Note: the PDK is modified. The flow below ran on IHP SG13G2 with a modified .lib file, in which the cells' delays, pin capacitances and power were randomly rescaled. The results are therefore not those of the original IHP SG13G2. The other PDK files (.lef, .gds, wire RC) are unchanged.

### src/rtl/frame_loader.sv
// frame_loader: packs 9-bit RGB333 pixels six-per-word and writes one full
// frame into the back RAM bank of the HUB75 driver on each requireData toggle.
`default_nettype none

module frame_loader #(
  parameter int FRAME_WORDS = 3360,
  parameter int ADDR_W      = 12
) (
  input  logic              i_clk,
  input  logic              i_rst_n,
  input  logic              i_require_data,
  input  logic [8:0]        i_pix_data,
  input  logic              i_pix_valid,
  output logic              o_pix_ready,
  output logic              o_wr,
  output logic              o_we,
  output logic [ADDR_W-1:0] o_addr_write,
  output logic [53:0]       o_data_line1,
  output logic [53:0]       o_data_line2,
  output logic              o_busy,
  output logic              o_frame_done,
  output logic              o_overrun
);

  typedef enum logic [1:0] {S_IDLE, S_FILL, S_WRITE, S_DONE} state_t;

  localparam logic [ADDR_W-1:0] LAST_ADDR = ADDR_W'(FRAME_WORDS - 1);

  state_t              state_q, state_d;
  logic                sync1_q, sync2_q, dly_q, req_evt_q;
  logic                pend_q, pend_d;
  logic                wr_q, wr_d;
  logic [ADDR_W-1:0]   addr_q, addr_d;
  logic [ADDR_W-1:0]   addr_out_q, addr_out_d;
  logic [2:0]          k_q, k_d;
  logic [53:0]         pack_q, pack_d;
  logic [53:0]         line1_q, line1_d;
  logic [53:0]         line2_q, line2_d;
  logic                accept;

  always_ff @(posedge i_clk or negedge i_rst_n) begin
    if (!i_rst_n) begin
      sync1_q    <= 1'b0;
      sync2_q    <= 1'b0;
      dly_q      <= 1'b0;
      req_evt_q  <= 1'b0;
      pend_q     <= 1'b0;
      state_q    <= S_IDLE;
      wr_q       <= 1'b0;
      addr_q     <= '0;
      addr_out_q <= '0;
      k_q        <= 3'd0;
      pack_q     <= '0;
      line1_q    <= '0;
      line2_q    <= '0;
    end else begin
      sync1_q    <= i_require_data;
      sync2_q    <= sync1_q;
      dly_q      <= sync2_q;
      req_evt_q  <= sync2_q ^ dly_q;
      pend_q     <= pend_d;
      state_q    <= state_d;
      wr_q       <= wr_d;
      addr_q     <= addr_d;
      addr_out_q <= addr_out_d;
      k_q        <= k_d;
      pack_q     <= pack_d;
      line1_q    <= line1_d;
      line2_q    <= line2_d;
    end
  end

  // A request arriving in the same cycle as a pixel restarts the frame, so
  // ready is withheld then to keep the source from losing that pixel.
  assign accept = (state_q == S_FILL) && !req_evt_q && i_pix_valid;

  always_comb begin
    pack_d = pack_q;
    if (accept) begin
      case (k_q)
        3'd0:    pack_d[17:9]  = i_pix_data;
        3'd1:    pack_d[8:0]   = i_pix_data;
        3'd2:    pack_d[35:27] = i_pix_data;
        3'd3:    pack_d[26:18] = i_pix_data;
        3'd4:    pack_d[53:45] = i_pix_data;
        default: pack_d[44:36] = i_pix_data;
      endcase
    end
  end

  always_comb begin
    state_d      = state_q;
    pend_d       = 1'b0;
    wr_d         = wr_q;
    addr_d       = addr_q;
    addr_out_d   = addr_out_q;
    k_d          = k_q;
    line1_d      = line1_q;
    line2_d      = line2_q;
    o_pix_ready  = 1'b0;
    o_we         = 1'b0;
    o_busy       = 1'b0;
    o_frame_done = 1'b0;
    o_overrun    = 1'b0;
    case (state_q)
      S_IDLE: begin
        if (req_evt_q || pend_q) begin
          wr_d    = ~wr_q;
          addr_d  = '0;
          k_d     = 3'd0;
          state_d = S_FILL;
        end
      end
      S_FILL: begin
        o_busy      = 1'b1;
        o_pix_ready = !req_evt_q;
        if (req_evt_q) begin
          o_overrun = 1'b1;
          wr_d      = ~wr_q;
          addr_d    = '0;
          k_d       = 3'd0;
        end else if (accept) begin
          k_d = k_q + 3'd1;
          if (k_q == 3'd5) begin
            state_d    = S_WRITE;
            addr_out_d = addr_q;
            if (wr_q) line1_d = pack_d;
            else      line2_d = pack_d;
          end
        end
      end
      S_WRITE: begin
        o_busy = 1'b1;
        o_we   = 1'b1;
        if (req_evt_q) begin
          o_overrun = 1'b1;
          wr_d      = ~wr_q;
          addr_d    = '0;
          k_d       = 3'd0;
          state_d   = S_FILL;
        end else if (addr_q == LAST_ADDR) begin
          state_d = S_DONE;
        end else begin
          addr_d  = addr_q + 1'b1;
          k_d     = 3'd0;
          state_d = S_FILL;
        end
      end
      default: begin
        o_busy       = 1'b1;
        o_frame_done = 1'b1;
        pend_d       = req_evt_q;
        state_d      = S_IDLE;
      end
    endcase
  end

  assign o_wr         = wr_q;
  assign o_addr_write = addr_out_q;
  assign o_data_line1 = line1_q;
  assign o_data_line2 = line2_q;

endmodule

`default_nettype wire

### config.mk
export PLATFORM = ihp-sg13g2
export DESIGN_NAME = frame_loader
export DESIGN_NICKNAME = d
export VERILOG_FILES = /design/src/rtl/frame_loader.sv
export SDC_FILE = /design/constraint.sdc
export NUM_CORES = 1
export LEC_CHECK = 0
export BUFFER_PORTS_ARGS = -buffer_cell sg13g2_buf_2
export CAP_MARGIN = 40
export CORE_ASPECT_RATIO = 1.75
export CORE_MARGIN = 20
export CORE_UTILIZATION = 50
export DETAILED_ROUTE_END_ITERATION = 10
export LIB_FILES = /design/modified/sg13g2_stdcell_typ_1p20V_25C.lib
export PLACE_DENSITY = 0.87
export SYNTH_ARGS = -nofsm -noshare
export SYNTH_HDL_FRONTEND = slang
export SYNTH_SLANG_ARGS = --single-unit
### constraint.sdc
create_clock -name i_clk -period 1.9 [get_ports i_clk]
set_input_delay 0.19 -clock i_clk [delete_from_list [all_inputs] [get_ports i_clk]]
set_output_delay 0.19 -clock i_clk [all_outputs]
set_load 0.1 [all_outputs]
### ihp-sg13g2_excerpts/config.mk
# Some lines of ihp-sg13g2/config.mk
# The design's config.mk overrides what is set with ?=.
export DONT_USE_CELLS += \
sg13g2_lgcp_1 \
sg13g2_sighold \
sg13g2_slgcp_1 \
sg13g2_dfrbp_2
export IO_PLACER_V ?= Metal2
export IO_PLACER_H ?= Metal3
export CORE_MARGIN ?= 17.5
export PLACE_DENSITY ?= 0.65
export MIN_ROUTING_LAYER    ?= Metal2
export MAX_ROUTING_LAYER    ?= Metal5
### ihp-sg13g2_excerpts/tech.lef
# Some lines of ihp-sg13g2/lef/sg13g2_tech.lef
LAYER Metal1
  TYPE ROUTING ;
  DIRECTION HORIZONTAL ;
  PITCH 0.42 ;
  WIDTH 0.16 ;
END Metal1
LAYER Metal2
  TYPE ROUTING ;
  DIRECTION VERTICAL ;
  PITCH 0.48 ;
  WIDTH 0.20 ;
END Metal2
LAYER Metal3
  TYPE ROUTING ;
  DIRECTION HORIZONTAL ;
  PITCH 0.42 ;
  WIDTH 0.20 ;
END Metal3
LAYER Metal4
  TYPE ROUTING ;
  DIRECTION VERTICAL ;
  PITCH 0.48 ;
  WIDTH 0.20 ;
END Metal4
LAYER Metal5
  TYPE ROUTING ;
  DIRECTION HORIZONTAL ;
  PITCH 0.42 ;
  WIDTH 0.20 ;
END Metal5
# Some lines of ihp-sg13g2/lef/sg13g2_stdcell.lef
SITE CoreSite
  CLASS CORE ;
  SIZE 0.48 BY 3.78 ;
END CoreSite
### ihp-sg13g2_excerpts/setRC.tcl
# Some lines of ihp-sg13g2/setRC.tcl
# kohm/um and pF/um, for estimates until the routed wires are extracted.
set_layer_rc -layer Metal2 -resistance 2.53519E-03 -capacitance 1.69121E-04
set_layer_rc -layer Metal3 -resistance 1.54329E-03 -capacitance 1.82832E-04
set_layer_rc -layer Metal4 -resistance 6.31424E-04 -capacitance 1.66454E-04
set_layer_rc -layer Metal5 -resistance 6.84051E-04 -capacitance 8.57431E-05
set_wire_rc -signal -resistance 2.07259E-03 -capacitance 1.73072E-04
set_wire_rc -clock -resistance 2.48603E-03 -capacitance 1.44812E-04
### ihp-sg13g2_excerpts/modified/cells.lib
/* modified .lib (not the original values) */
/* An excerpt, not the whole library; the values are the modified ones that the flow read. Cells:
   for some kinds of gate, the type with the most total area after synthesis of run 1. It also
   covers part of the worst setup path after layout of run 1. Some of that path's arcs have their
   delay table, with only the index points near the path's slews and loads. Where several tables fit
   an arc's edges, the slowest sets its delay; tables that set no delay on this path are left out.
   Further tables are examples, with their first few index points only. Everything else is left out.
   */
/* /design/modified/sg13g2_stdcell_typ_1p20V_25C.lib (modified) */
library (sg13g2_stdcell_typ_1p20V_25C) {
  delay_model : table_lookup;
  capacitive_load_unit (1,pf);
  leakage_power_unit : "1pW";
  time_unit : "1ns";
  voltage_unit : "1V";
  nom_voltage : 1.2;
  power_lut_template (POWER_7x7ds1) {
    variable_1 : input_transition_time;
    variable_2 : total_output_net_capacitance;
  }
  lu_table_template (TIMING_DELAY_7x7ds1) {
    variable_1 : input_net_transition;
    variable_2 : total_output_net_capacitance;
  }
  power_lut_template (passive_POWER_7x1ds1) {
    variable_1 : input_transition_time;
  }
  cell (sg13g2_a21o_1) {
    area : 12.7008;
    cell_leakage_power : 94.9776;
    pin (X) {
      direction : "output";
      function : "((A1*A2)+B1)";
      max_capacitance : 0.3;
      timing () {
        related_pin : "A1";
        timing_sense : positive_unate;
        timing_type : combinational;
        cell_rise (TIMING_DELAY_7x7ds1) {
          index_1 ("0.0186, 0.0966");
          index_2 ("0.001, 0.0234, 0.039");
          values ( \
            "0.0468458, 0.0878468, 0.113374", \
            "0.0676529, 0.108726, 0.134242" \
          );
        }
      }
    }
    pin (A1) {
      direction : "input";
      capacitance : 0.00260888;
    }
    pin (A2) {
      direction : "input";
      capacitance : 0.00269505;
    }
    pin (B1) {
      direction : "input";
      capacitance : 0.00252636;
    }
  }
  cell (sg13g2_and2_1) {
    area : 9.072;
    cell_leakage_power : 96.327;
    pin (X) {
      direction : "output";
      function : "(A*B)";
      max_capacitance : 0.3;
      timing () {
        related_pin : "A";
        timing_sense : positive_unate;
        timing_type : combinational;
        cell_rise (TIMING_DELAY_7x7ds1) {
          index_1 ("0.0186, 0.0966, 0.174");
          index_2 ("0.001, 0.0234, 0.039");
          values ( \
            "0.0344747, 0.0702426, 0.0929682", \
            "0.0512133, 0.0874874, 0.110173", \
            "0.0621977, 0.0989014, 0.121705" \
          );
        }
      }
    }
    pin (A) {
      direction : "input";
      capacitance : 0.00254256;
    }
    pin (B) {
      direction : "input";
      capacitance : 0.00253612;
    }
  }
  cell (sg13g2_buf_1) {
    area : 7.2576;
    cell_leakage_power : 92.6663;
    pin (X) {
      direction : "output";
      function : "A";
      max_capacitance : 0.3;
      timing () {
        related_pin : "A";
        timing_sense : positive_unate;
        timing_type : combinational;
        cell_fall (TIMING_DELAY_7x7ds1) {
          index_1 ("0.0186, 0.0966, 0.174, 0.3294, 0.6408");
          index_2 ("0.0234, 0.039, 0.0648");
          values ( \
            "0.0647346, 0.0856644, 0.120101", \
            "0.0852816, 0.106251, 0.140715", \
            "0.0980784, 0.119113, 0.153669", \
            "0.116753, 0.137731, 0.172325", \
            "0.142363, 0.163362, 0.197874" \
          );
        }
      }
    }
    pin (A) {
      direction : "input";
      capacitance : 0.00210495;
    }
  }
  cell (sg13g2_dfrbpq_1) {
    area : 48.9888;
    cell_leakage_power : 633.04;
    pin (Q) {
      direction : "output";
      function : "IQ";
      max_capacitance : 0.3;
      timing () {
        related_pin : "CLK";
        timing_sense : non_unate;
        timing_type : rising_edge;
        cell_rise (TIMING_DELAY_7x7ds1) {
          index_1 ("0.0186, 0.0966");
          index_2 ("0.0234, 0.039, 0.0648");
          values ( \
            "0.141796, 0.169518, 0.215515", \
            "0.166209, 0.194006, 0.239773" \
          );
        }
      }
    }
    pin (CLK) {
      direction : "input";
      capacitance : 0.00193878;
      internal_power () {
        rise_power (passive_POWER_7x1ds1) {
          index_1 ("0.0186, 0.0966, 0.174");
          values ( \
            "0.0106049, 0.0102341, 0.0102594" \
          );
        }
      }
    }
    pin (D) {
      direction : "input";
      capacitance : 0.000993734;
    }
    pin (RESET_B) {
      direction : "input";
      capacitance : 0.00356066;
    }
    ff (IQ,IQN) {
      clear : "RESET_B'";
      clocked_on : "CLK";
      next_state : "D";
    }
  }
  cell (sg13g2_inv_1) {
    area : 5.4432;
    cell_leakage_power : 55.4428;
    pin (Y) {
      direction : "output";
      function : "!(A)";
      max_capacitance : 0.3;
      timing () {
        related_pin : "A";
        timing_sense : negative_unate;
        timing_type : combinational;
        cell_rise (TIMING_DELAY_7x7ds1) {
          index_1 ("0.0186, 0.0966, 0.174");
          index_2 ("0.001, 0.0234");
          values ( \
            "0.0137783, 0.0568809", \
            "0.0266884, 0.0853439", \
            "0.0331377, 0.10789" \
          );
        }
      }
    }
    pin (A) {
      direction : "input";
      capacitance : 0.00243733;
    }
  }
  cell (sg13g2_mux2_1) {
    area : 18.144;
    cell_leakage_power : 261.119;
    pin (X) {
      direction : "output";
      function : "(!S*A0)+(S*A1)";
      max_capacitance : 0.3;
      timing () {
        related_pin : "A0";
        timing_sense : positive_unate;
        timing_type : combinational;
        cell_rise (TIMING_DELAY_7x7ds1) {
          index_1 ("0.0186, 0.0966, 0.174");
          index_2 ("0.001, 0.0234, 0.039");
          values ( \
            "0.0614324, 0.116346, 0.150862", \
            "0.0890472, 0.144219, 0.178811", \
            "0.107839, 0.163705, 0.198408" \
          );
        }
      }
      internal_power () {
        related_pin : "S";
        rise_power (POWER_7x7ds1) {
          index_1 ("0.0186, 0.0966");
          index_2 ("0.001, 0.0234");
          values ( \
            "0.00771525, 0.00803876", \
            "0.00763762, 0.00794472" \
          );
        }
      }
    }
    pin (A0) {
      direction : "input";
      capacitance : 0.00272494;
    }
    pin (A1) {
      direction : "input";
      capacitance : 0.00282692;
    }
    pin (S) {
      direction : "input";
      capacitance : 0.0049493;
    }
  }
  cell (sg13g2_nand2_1) {
    area : 7.2576;
    cell_leakage_power : 100.745;
    pin (Y) {
      direction : "output";
      function : "!(A*B)";
      max_capacitance : 0.3;
    }
    pin (A) {
      direction : "input";
      capacitance : 0.00202015;
    }
    pin (B) {
      direction : "input";
      capacitance : 0.00208468;
    }
  }
  cell (sg13g2_nand3b_1) {
    area : 12.7008;
    pin (Y) {
      direction : "output";
      function : "!(!A_N*B*C)";
      max_capacitance : 0.3;
      timing () {
        related_pin : "B";
        timing_sense : negative_unate;
        timing_type : combinational;
        cell_fall (TIMING_DELAY_7x7ds1) {
          index_1 ("0.0966, 0.174, 0.3294");
          index_2 ("0.039, 0.0648");
          values ( \
            "0.201428, 0.298733", \
            "0.222111, 0.319774", \
            "0.260491, 0.360982" \
          );
        }
      }
    }
    pin (A_N) {
      direction : "input";
      capacitance : 0.00155579;
    }
    pin (B) {
      direction : "input";
      capacitance : 0.00208116;
    }
    pin (C) {
      direction : "input";
      capacitance : 0.00209289;
    }
  }
  cell (sg13g2_nor2_1) {
    area : 7.2576;
    cell_leakage_power : 101.167;
    pin (Y) {
      direction : "output";
      function : "!(A+B)";
      max_capacitance : 0.3;
    }
    pin (A) {
      direction : "input";
      capacitance : 0.00215888;
    }
    pin (B) {
      direction : "input";
      capacitance : 0.00207253;
    }
  }
  cell (sg13g2_nor4_2) {
    area : 21.7728;
    pin (Y) {
      direction : "output";
      function : "!(A+B+C+D)";
      max_capacitance : 0.6;
      timing () {
        related_pin : "D";
        timing_sense : negative_unate;
        timing_type : combinational;
        cell_rise (TIMING_DELAY_7x7ds1) {
          index_1 ("0.0186, 0.0966");
          index_2 ("0.001, 0.0468, 0.078");
          values ( \
            "0.0460768, 0.251536, 0.388223", \
            "0.0640375, 0.270493, 0.407707" \
          );
        }
      }
    }
    pin (A) {
      direction : "input";
      capacitance : 0.0040888;
    }
    pin (B) {
      direction : "input";
      capacitance : 0.00405918;
    }
    pin (C) {
      direction : "input";
      capacitance : 0.00402716;
    }
    pin (D) {
      direction : "input";
      capacitance : 0.00392912;
    }
  }
  cell (sg13g2_o21ai_1) {
    area : 9.072;
    cell_leakage_power : 126.64;
    pin (Y) {
      direction : "output";
      function : "!((A1+A2)*B1)";
      max_capacitance : 0.3;
      timing () {
        related_pin : "B1";
        timing_sense : negative_unate;
        timing_type : combinational;
        when : "(!A1 * A2)";
        cell_fall (TIMING_DELAY_7x7ds1) {
          index_1 ("0.0186, 0.0966");
          index_2 ("0.001, 0.0234");
          values ( \
            "0.0170982, 0.0702358", \
            "0.0287385, 0.0923468" \
          );
        }
      }
      internal_power () {
        related_pin : "B1";
        rise_power (POWER_7x7ds1) {
          index_1 ("0.0186, 0.0966, 0.174");
          index_2 ("0.001, 0.0234");
          values ( \
            "0.00139817, 0.00182217", \
            "0.00127155, 0.00162731", \
            "0.00139397, 0.00150788" \
          );
        }
      }
    }
    pin (A1) {
      direction : "input";
      capacitance : 0.00276467;
    }
    pin (A2) {
      direction : "input";
      capacitance : 0.00273929;
    }
    pin (B1) {
      direction : "input";
      capacitance : 0.0026319;
    }
  }
  cell (sg13g2_or2_1) {
    area : 9.072;
    cell_leakage_power : 67.788;
    pin (X) {
      direction : "output";
      function : "(A+B)";
      max_capacitance : 0.3;
      timing () {
        related_pin : "A";
        timing_sense : positive_unate;
        timing_type : combinational;
        cell_rise (TIMING_DELAY_7x7ds1) {
          index_1 ("0.0186, 0.0966");
          index_2 ("0.001, 0.0234");
          values ( \
            "0.0315654, 0.068511", \
            "0.052377, 0.0896157" \
          );
        }
      }
    }
    pin (A) {
      direction : "input";
      capacitance : 0.00204906;
    }
    pin (B) {
      direction : "input";
      capacitance : 0.00190661;
    }
  }
  cell (sg13g2_xnor2_1) {
    area : 14.5152;
    cell_leakage_power : 146.075;
    pin (Y) {
      direction : "output";
      function : "!(A^B)";
      max_capacitance : 0.3;
      timing () {
        related_pin : "A";
        timing_sense : non_unate;
        timing_type : combinational;
        cell_rise (TIMING_DELAY_7x7ds1) {
          index_1 ("0.0186, 0.0966");
          index_2 ("0.001, 0.0234");
          values ( \
            "0.0500444, 0.171502", \
            "0.0753828, 0.201096" \
          );
        }
      }
    }
    pin (A) {
      direction : "input";
      capacitance : 0.00399147;
    }
    pin (B) {
      direction : "input";
      capacitance : 0.0036127;
    }
  }
}
The following results are with the modified .lib, not the original.
Word level (Yosys, flattened, before mapping)
Index checks and enable logic that the tools add are counted.
- register bits: 197
- logic and storage cells: 87
- input bits: 13
- output and inout port bits: 126
- equality and inequality tests: 16
- multiplexer cells: 35
- bitwise gates (word level): 3
- $add $sub $neg: 2
- reductions and logical operators: 18
- operators with widths (operator ; number):
    $mux W54 ; 1
    $mux W9 ; 6
    $mux W12 ; 4
    $pmux W12 S3 ; 1
    $reduce_and A4 Y1 ; 4
    $mux W3 ; 5
    $add A12 B1 Y12 const B ; 1
    $eq A12 B12 Y1 const B ; 1
    $mux W2 ; 6
    $reduce_and A5 Y1 ; 2
    $mux W1 ; 9
    $pmux W3 S3 ; 1
    $ne A2 B2 Y1 const B ; 4
    $eq A3 B2 Y1 const B ; 2
    $eq A3 B3 Y1 const B ; 2
    $ne A3 B3 Y1 const B ; 2
    $pmux W2 S3 ; 1
    $reduce_or A5 Y1 ; 1
    $ne A2 B1 Y1 const B ; 2
    $add A3 B1 Y3 const B ; 1
    $eq A3 B1 Y1 const B ; 1
    $logic_not A3 Y1 ; 1
    $reduce_and A3 Y1 ; 1
    $reduce_bool A3 Y1 ; 1
    other kinds (12) ; 14

Depth between registers and ports, before layout
Gate-level depths: netlist of run 1.
- word-level depth: 6
- gate-level depth with buffers: 9
- depth with buffers taken out: 6

Least setup slack after synthesis of run 1
Ideal clock, no wire load.
- path kind: register -> register
- from: register state_q[1]
- to: register k_q[0]
- buffers on the path: 1
- path slack: 1022 ps
- library setup time: 76 ps
- period minus slack after synthesis: 878 ps
- data arrival time: 802 ps
- stages on the path, launching flop included: 6
- data required time: 1824 ps
- cells stage by stage: dfrbpq_1 -> buf_8 -> nand2b_2 -> nor2_1 -> nand2_1 -> o21ai_1
- longest elaborated chain between the ends: 5
- elaborated cells on any way between the ends: 11
- classes of those cells: eq/ne (5); mux (1); reduce/logical (5)
- ends and longest elaborated chain (what ; line ; RTL):
    start: declaration ; 29 ; state_t state_q, state_d;
    start signal: assignment ; 62 ; state_q <= state_d;
    $eq A2 B1 Y1 ; 75, 105 ;
    $logic_and A1 B1 Y1 (2 in series) ; 75 ; assign accept = (state_q == S_FILL) && !req_evt_q && i_pix_valid;
    $ne A3 B3 Y1 (no line) ; -- ;
    $reduce_and A4 Y1 (no line) ; -- ;
    end signal: assignment ; 66 ; k_q <= k_d;
    end: declaration ; 35 ; logic [2:0] k_q, k_d;
Several ways; a longest one is shown, not always the timed one.
A chain may end at the register's enable or synchronous reset.

Final worst setup path of run 1
- from: register state_q[0]
- to: register line2_q[51] (netlist: o_data_line2[51])
- longest elaborated chain between the ends: 4
- elaborated cells on any way between the ends: 5
- classes of those cells: eq/ne (1); mux (1); reduce/logical (3)
- ends and longest elaborated chain (what ; line ; RTL):
    $eq A2 B1 Y1 * ; 75, 105 ;
    $logic_and A1 B1 Y1 (2 in series) ; 75 ;
    $reduce_and A5 Y1 (no line) / $mux W54 (equally long branches) ; -- ;
    end signal: assignment ; 69 ; line2_q <= line2_d;
    end: declaration ; 38 ; logic [53:0] line2_q, line2_d;
Every way passes the cells marked *; elsewhere a longest branch is shown, timed or not.

The excerpt's cells in the synthesized netlist of run 1
- instances and area (cell ; number ; area of all instances (µm²)):
    dfrbpq_1 ; 188 ; 9209.9
    mux2_1 ; 60 ; 1088.6
    o21ai_1 ; 110 ; 997.9
    nand2_1 ; 123 ; 892.7
    buf_1 ; 29 ; 210.5
    a21o_1 ; 9 ; 114.3
    inv_1 ; 17 ; 92.5
    nor2_1 ; 11 ; 79.8
    nor4_2 ; 3 ; 65.3
    and2_1 ; 6 ; 54.4
    nand3b_1 ; 3 ; 38.1
    or2_1 ; 4 ; 36.3
    xnor2_1 ; 2 ; 29.0
    types not in the excerpt (16) ; 80 ; 932.6
    total ; 645 ; 13842.1

Slew, load and delay along the final worst setup path of run 1
With extracted wires. A load is pins plus wire; the timer also models wire resistance, so a delay can differ from the table's value at that load.
- path kind: register -> register
- launch clock arrival: 0.1990 ns
- arc by arc (cell ; pins ; transitions ; input wire delay (ns) ; input transition (ns) ; load (pF) ; cell delay (ns)):
    dfrbpq_1 ; CLK->Q ; rise->rise ; 0.0000 ; 0.0156 ; 0.0262 ; 0.1456
    nand2b_2 ; B->Y ; rise->fall ; 0.0003 ; 0.0718 ; 0.0245 ; 0.0635
    nor4_2 ; D->Y ; fall->rise ; 0.0003 ; 0.0566 ; 0.0184 ; 0.1331
    nand3b_1 ; B->Y ; rise->fall ; 0.0002 ; 0.1536 ; 0.0433 ; 0.2322
    buf_1 ; A->X ; fall->fall ; 0.0002 ; 0.2356 ; 0.0430 ; 0.1310
    buf_1 ; A->X ; fall->fall ; 0.0015 ; 0.0837 ; 0.0363 ; 0.0985
    buf_1 ; A->X ; fall->fall ; 0.0011 ; 0.0707 ; 0.0242 ; 0.0795
    nand2_1 ; B->Y ; fall->rise ; 0.0001 ; 0.0489 ; 0.0063 ; 0.0334
    o21ai_1 ; B1->Y ; rise->fall ; 0.0001 ; 0.0270 ; 0.0044 ; 0.0267
- data arrival time: 1.1462 ns
- data required time: 2.0244 ns
- path slack: 0.8783 ns

The following results are with the modified .lib, not the original.
==> results of run 1 <==
-- layer usage --
| layer | vias to the layer above | track usage (%) | share of wire (%) |
|---|---|---|---|
| Metal1 | 2753 | - | - |
| Metal4 | 0 | 0.352 | 3.3 |
| Metal2 | 2610 | 23.7 | 57 |
| Metal5 | - | 0 | 0 |
| Metal3 | 129 | 11.8 | 40 |
-- sequential cells by signal (all words and copies together) (netlist names) --
register and cells:
sync1_q 1, o_addr_write 12, dly_q 1, pack_q 45
sync2_q 1, req_evt_q 1, k_q 3, addr_q 12
o_data_line2 54, pend_q 1, o_data_line1 54, state_q 2
o_wr 1
-- power breakdown --
| part | internal (µW) | switching [µW] |
|---|---|---|
| Combinational | 173 | 400 |
| Clock | 3190 | 1070 |
| Sequential | 5600 | 68.5 |
-- final timing paths --
check | cells past startpoint | start | to | slack (ps)
max | 8 | state_q[0]$_DFFE_PN0P_ | o_data_line2[51]$_DFFE_PN0P_ | 880
min | 1 | i_require_data | sync1_q$_DFF_PN0_ | 50
max reg2reg | 8 | state_q[0]$_DFFE_PN0P_ | o_data_line2[51]$_DFFE_PN0P_ | 880
min reg2reg | 0 | sync1_q$_DFF_PN0_ | sync2_q$_DFF_PN0_ | 120
max in group asynchronous | 6 | i_rst_n | o_data_line2[47]$_DFFE_PN0P_ | 1230
min in group asynchronous | 1 | i_rst_n | o_data_line2[33]$_DFFE_PN0P_ | 130
-- through the flow --
stage,hold WS [ps],power [µW]
4_1_cts,41.5,10500
6_report,46.6,10500
3_5_place_dp,117,6250
3_3_place_gp,117,6220
5_1_grt,27.2,10700
2_1_floorplan,116,6030
-- cells by family (layout without fill, tap and decap cells) --
logic type | after synthesis | count (layout)
AO/OA/AOI/OAI | 128 | 128
XOR/XNOR | 4 | 4
buffers and inverters | 67 | 282
flip-flops | 188 | 188
multiplexers | 69 | 69
AND/OR/NAND/NOR | 189 | 189
-- final cells by class --
cell class | instances | area (µm²) | share of cell area, %
clock buffer | 53 | 1530 | 9.18
inverter | 17 | 92.5 | 0.554
multi-input combinational | 390 | 4080 | 24.4
sequential | 188 | 9210 | 55.1
timing repair buffer | 212 | 1790 | 10.7
-- critical path: stages (launching register included) --
cell and delay [ps]:
dfrbpq_1 150, nand2b_2 60, nor4_2 130, nand3b_1 230, buf_1 130, buf_1 100
buf_1 80, nand2_1 30, o21ai_1 30
-- cells in the final DEF, fill, tap and decap left out, types with 4 or more instances in the layout --
cell type / count
dfrbpq_1: 188
buf_2: 138
nand2_1: 123
o21ai_1: 110
buf_1: 78
mux2_1: 60
buf_8: 33
inv_1: 17
buf_16: 16
nor2_1: 11
nand3_1: 11
nand2b_1: 10
mux2_2: 9
a21oi_1: 9
a21o_1: 9
and2_1: 6
nor2b_1: 4
or2_1: 4
==> impl_metrics.env, run 1 <==
export IMPL_status="finished with violations"
export IMPL_violations="max-fanout violations"
export IMPL_ant_nets=0
export IMPL_fin_crit_sh_pct=53.8
export IMPL_setup_violations=0
export IMPL_dp_hpwl_um=20500
export IMPL_ios=139
export IMPL_cts_resized=0
export IMPL_gp_congestion=0.545
export IMPL_synth_seq_area_share_pct=66.5
export IMPL_routed_wl_um=27500
export IMPL_grt_usage_pct=8.59
export IMPL_dp_cells=807
export IMPL_worstSetupEndpointType="register"
export IMPL_synthesis_area_mm2=0.0138
export IMPL_cts_buffers=49
export IMPL_cp_required_ps=2020
export IMPL_cap_violations=0
export IMPL_leakage_uw=0.861
export IMPL_synth_comb_area_leader="simple AND/OR/NAND/NOR gates"
export IMPL_synth_distinct_cells=29
export IMPL_wl_metal2_um=15600
export IMPL_vias_per_cell=6.39
export IMPL_synth_top_cell_by_area="dfrbpq_1"
export IMPL_synth_compound_area_share_pct=8.62
export IMPL_pre_cts_slack_ps=781
export IMPL_fin_skew_ps=5.78
export IMPL_dr_wl_metal4_um=909
export IMPL_area_growth_pct=20.7
export IMPL_die_area_mm2=0.0431
export IMPL_cts_setup_buffers=0
export IMPL_finalHoldViolCount=0
export IMPL_num_tap_cells=0
export IMPL_fin_cells=860
export IMPL_die_h_um=260
export IMPL_slew_headroom_pct=89.8
export IMPL_setup_slack_ps=878
export IMPL_h_tree_depth=5
export IMPL_route_metal3_wl_um=11000
export IMPL_critPathKind="register to register"
export IMPL_ir_worst_vdd_mv=8.91
export IMPL_worstMarginPinSlew_ps=257
export IMPL_syn_num_nets=658
export IMPL_syn_instance_count=645
export IMPL_drv_fanout=1
export IMPL_fill_cells=1229
export IMPL_gr_total_overflow=0
export IMPL_ys_warnings_count=1
export IMPL_synthMostInstantiatedCell="dfrbpq_1"
export IMPL_wl_per_cell_um=32.0
export IMPL_fin_crit_ps=1020
export IMPL_tns_ps=0
export IMPL_vias=5492
export IMPL_grt_pass1_vias=5662
export IMPL_ys_top_cells_by_count="188 x dfrbpq_1, 123 x nand2_1, 110 x o21ai_1"
export IMPL_initial_core_util_pct=51.3
export IMPL_final_core_util_pct=61.9
export IMPL_grt_max_degree=17
export IMPL_core_mm2=0.0270
export IMPL_diodes=0
export IMPL_drt_pass1_iter_count=4
export IMPL_yosys_most_used_dff="dfrbpq_1"
export IMPL_place_area_mm2=0.0152
export IMPL_drive_above_1_share_pct=23.3
export IMPL_synth_area_leaders="dfrbpq_1 67%, mux2_1 7.9%, o21ai_1 7.2%, nand2_1 6.4%, buf_1 1.5%"
export IMPL_cts_sinks=188
export IMPL_cts_tree="done"
export IMPL_synth_top_cell_area_share_pct=66.5
export IMPL_antenna_found_initial=0
export IMPL_die_x_um=166
export IMPL_drt_initial_drc_count=340
export IMPL_root_buffer="buf_8"
export IMPL_grt_pass1_wl_um=42300
export IMPL_synth_simple_area_share_pct=11.2
export IMPL_start_kind="register"
export IMPL_ys_seq_elements=188
export IMPL_powerDensity_mw_per_mm2=629
export IMPL_clkLatencyLatePin_ps=200
export IMPL_num_rows=57
export IMPL_cts_hold_buf=0
export IMPL_synth_xor_area_share_pct=0.419
export IMPL_fin_nets=871
export IMPL_clock_fmax_mhz=979
export IMPL_path_clk_slew_ps=20
export IMPL_rsz0062_at_grt="false"
export IMPL_port_buffers=138
export IMPL_worstPathMaxFanout=8
export IMPL_cts_buffer_depth=3
export IMPL_drc=0
export IMPL_hp_class="input port to register"
export IMPL_arrival_ps=1150
export IMPL_stdcell_area_mm2=0.0167
export IMPL_synthMuxAreaShare_pct=9.16
export IMPL_syn_avg_cell_area_um2=21.5
export IMPL_slew_viol_final=0
Note: power is estimated with default switching activity, not from simulation.
==> inputs of run 2 (changes only) <==
--- a/config.mk
+++ b/config.mk
@@ -5,6 +5,7 @@
 export SDC_FILE = /design/constraint.sdc
 export NUM_CORES = 1
 export LEC_CHECK = 0
+export ABC_AREA = 1
 export BUFFER_PORTS_ARGS = -buffer_cell sg13g2_buf_2
 export CAP_MARGIN = 40
 export CORE_ASPECT_RATIO = 1.75
@@ -12,7 +13,7 @@
 export CORE_UTILIZATION = 50
 export DETAILED_ROUTE_END_ITERATION = 10
 export LIB_FILES = /design/modified/sg13g2_stdcell_typ_1p20V_25C.lib
-export PLACE_DENSITY = 0.87
+export PLACE_DENSITY = 0.9
 export SYNTH_ARGS = -nofsm -noshare
 export SYNTH_HDL_FRONTEND = slang
 export SYNTH_SLANG_ARGS = --single-unit
==> constraint.sdc (replaced) <==
create_clock -name i_clk -period 0.8 [get_ports i_clk]
set_input_delay 0.08 -clock i_clk [delete_from_list [all_inputs] [get_ports i_clk]]
set_output_delay 0.08 -clock i_clk [all_outputs]
set_load 0.1 [all_outputs]
The following results are with the modified .lib, not the original.
==> run 2 against run 1 <==
  * The flow finishes with violations (max-fanout violations, negative setup slack)
  * Power rose to 2.6 times the previous value
  * Maximum frequency rose by 24%
  * Cell count rose by 2.7%
  * Via count fell by 1.4%
  * Die area rose by 2.4%
  * First-iteration DRC count fell by 23%
  * Sequential cell count rose by 9
  * Combinational power rose to 4.7 times the previous value
  * Core utilization rose by 3.0 points
  * Largest cell class unchanged
  * Sequential power rose to 2.5 times the previous value
  * Non-clock buffer count rose by 47
==> impl_metrics.env, run 2 <==
export IMPL_slew_viol_final=0
export IMPL_path_clk_slew_ps=20
export IMPL_cts_buffer_depth=3
export IMPL_grt_pass1_vias=5444
export IMPL_core_mm2=0.0279
export IMPL_rsz0062_at_grt="true"
export IMPL_synth_seq_area_share_pct=67.7
export IMPL_synth_top_cell_area_share_pct=67.7
export IMPL_fin_crit_sh_pct=103
export IMPL_cp_required_ps=910
export IMPL_ys_seq_elements=197
export IMPL_status="finished with violations"
export IMPL_p_int_uw=22600
export IMPL_cpMostUsedCell="nor2_2"
export IMPL_start_kind="register"
export IMPL_gp_congestion=0.555
export IMPL_powerDensity_mw_per_mm2=1510
export IMPL_ir_worst_vdd_mv=44.0
export IMPL_leakage_uw=0.862
export IMPL_wl_per_cell_um=32.5
export IMPL_initial_core_util_pct=51.1
export IMPL_routed_wl_um=28700
export IMPL_drt_pass1_iter_count=4
export IMPL_synth_top_cell_by_area="dfrbpq_1"
export IMPL_port_buffers=138
export IMPL_grt_max_degree=17
export IMPL_ys_warnings_count=1
export IMPL_grt_usage_pct=8.46
export IMPL_slowest_delay_ps=130
export IMPL_layout_common_cells="196 x dfrbpq_1, 152 x buf_2, 108 x mux2_1"
export IMPL_grt_pass1_wl_um=41600
export IMPL_syn_num_nets=611
export IMPL_cap_violations=0
export IMPL_critPathKind="register to register"
export IMPL_die_area_mm2=0.0442
export IMPL_worstSetupEndpointType="register"
export IMPL_worstPathMaxFanout=4
export IMPL_fin_skew_ps=8.68
export IMPL_die_x_um=168
export IMPL_ios=139
export IMPL_synth_area_leaders="dfrbpq_1 68%, mux2_1 14%, o21ai_1 5.3%, nand2_1 4.7%, buf_8 2.3%"
export IMPL_cts_sinks=197
export IMPL_fill_cells=1160
export IMPL_yosys_most_used_dff="dfrbpq_1"
export IMPL_violations="max-fanout violations, negative setup slack"
export IMPL_ys_top_cells_by_count="197 x dfrbpq_1, 108 x mux2_1, 92 x nand2_1"
export IMPL_gr_total_overflow=0
export IMPL_clock_fmax_mhz=1210
export IMPL_p_sw_uw=4690
export IMPL_synthesis_area_mm2=0.0143
export IMPL_synth_distinct_cells=26
export IMPL_p_comb_share_pct=9.8
export IMPL_dp_hpwl_um=20500
export IMPL_arrival_ps=940
export IMPL_drc=0
export IMPL_crit_path_cell_trace="inv_4 > nor2_2 > nand2_2 > nor2_2 > nand3_1 > buf_2 > nor2_2 > buf_8 > buf_8 > mux2_1"
export IMPL_swShare_pct=17.2
export IMPL_tns_ps=-229
export IMPL_h_tree_depth=5
export IMPL_slew_headroom_pct=92.6
export IMPL_final_core_util_pct=64.8
export IMPL_worstMarginPinSlew_ps=186
export IMPL_die_h_um=263
export IMPL_fin_nets=893
export IMPL_vias_per_cell=6.13
export IMPL_ant_nets=0
export IMPL_clockPowerShare_pct=37.3
export IMPL_vias=5414
export IMPL_drt_initial_drc_count=261
export IMPL_num_tap_cells=0
export IMPL_setup_slack_ps=-23.2
export IMPL_worst_path_max_delay_cell="dfrbpq_2"
export IMPL_p_seq_share_pct=52.9
export IMPL_cts_tree="done"
export IMPL_antenna_found_initial=0
export IMPL_root_buffer="buf_8"
export IMPL_fin_crit_ps=823
export IMPL_num_rows=58
export IMPL_setup_violations=51
export IMPL_clkLatencyLatePin_ps=210
export IMPL_drv_fanout=1
export IMPL_cts_buffers=49
export IMPL_drive_above_1_share_pct=27.6
export IMPL_syn_instance_count=598
export IMPL_final_common_cell="dfrbpq_1"
export IMPL_area_growth_pct=26.8
export IMPL_diodes=0
export IMPL_finalHoldViolCount=0
export IMPL_hp_class="input port to register"
export IMPL_synthMostInstantiatedCell="dfrbpq_1"
export IMPL_syn_avg_cell_area_um2=23.8
-- run 2: cell types whose count changed after synthesis, moves of 7 or more --
cell      previous run  this run
nand2_1            123        92
buf_2               13         1
buf_8                2        14
o21ai_1            110        83
mux2_1              60       108
a21o_1               9         0
inv_1               17        35
mux2_2               9         0
a21oi_1              9         2
buf_1               29         2
nand2b_1            10         1
dfrbpq_1           188       197
-- run 2: path summary, 6_finish.rpt --
kind	startpoint	endpoint	slack (ps)	depth (start not counted)
worst max register to register	state_q[0]$_DFFE_PN0P_	o_data_line1[10]$_DFFE_PN0P_	-20	10
worst min-delay path	i_pix_valid	k_q[1]$_DFFE_PN0P_	70	4
worst min register to register	sync1_q$_DFF_PN0_	sync2_q$_DFF_PN0_	120	0
worst max-delay path	state_q[0]$_DFFE_PN0P_	o_data_line1[10]$_DFFE_PN0P_	-20	10
max in group asynchronous	i_rst_n	pack_q[49]$_DFF_PN0_	490	4
min in group asynchronous	i_rst_n	sync2_q$_DFF_PN0_	80	2
-- run 2: power groups by stage --
stage | sequential, µW | clock [µW] | combinational, µW
3_5_place_dp | 14400 | 0 | 2410
5_1_grt | 14500 | 10600 | 2920
4_1_cts | 14400 | 10200 | 2470
2_1_floorplan | 14700 | 0 | 1350
6_report | 14400 | 10200 | 2680
3_3_place_gp | 14400 | 0 | 2340
-- run 2: critical path: cells and delay by family (launching register included) --
family / cells / cell delay (ps)
buffers and inverters: 4 / 190
DFF: 1 / 130
muxes: 1 / 130
and+or+nand+nor: 5 / 290
-- run 2: cell type report --
| type | count | area, µm² | area share [%] |
|---|---|---|---|
| multi-input cells | 336 | 3890 | 21.5 |
| clock buffers | 54 | 1540 | 8.52 |
| flip-flops and latches | 197 | 9650 | 53.4 |
| repair buffers | 259 | 2790 | 15.4 |
| inverters | 37 | 209 | 1.15 |
-- run 2: cells by family (layout without fill, tap and decap cells) --
| kind of cell | count (synthesis) | after routing | synth area share (%) |
|---|---|---|---|
| compound gates | 88 | 88 | 5.64 |
| xor+xnor | 3 | 3 | 0.305 |
| buf+inv | 65 | 350 | 5.04 |
| flops | 197 | 197 | 67.7 |
| mux | 108 | 108 | 13.7 |
| simple gates | 137 | 137 | 7.58 |
-- run 2: timing repair --
item,in CTS,in global routing
setup buffers,4,30
endpoints found under the setup margin,13,112
hold endpoints to repair,1,0
pin swaps,3,13
hold buffers,1,0
gates resized for setup,2,44
-- run 2: metal layers --
metal / wire length [µm] / global-route usage, % / up-vias
Metal1: - / - / 2744
Metal2: 15700 / 22.1 / 2551
Metal3: 12000 / 12.6 / 119
Metal4: 1040 / 0.309 / 0
Metal5: 0 / 0 / -
-- run 2: stage by stage --
| step | hold WS, ps | setup slack [ps] | cells | cell area, µm² | power [µW] |
|---|---|---|---|---|---|
| CTS | 58.5 | 4.33 | 856 | 17500 | 27100 |
| global route | 67.4 | -85.5 | 883 | 18100 | 28000 |
| finish | 71.4 | -23.2 | 883 | 18100 | 27300 |
| floorplan | 101 | 25.0 | 598 | 14300 | 16000 |
| detailed placement | 121 | -10.5 | 797 | 15900 | 16900 |
| global placement | 117 | 20.3 | 797 | 15900 | 16800 |
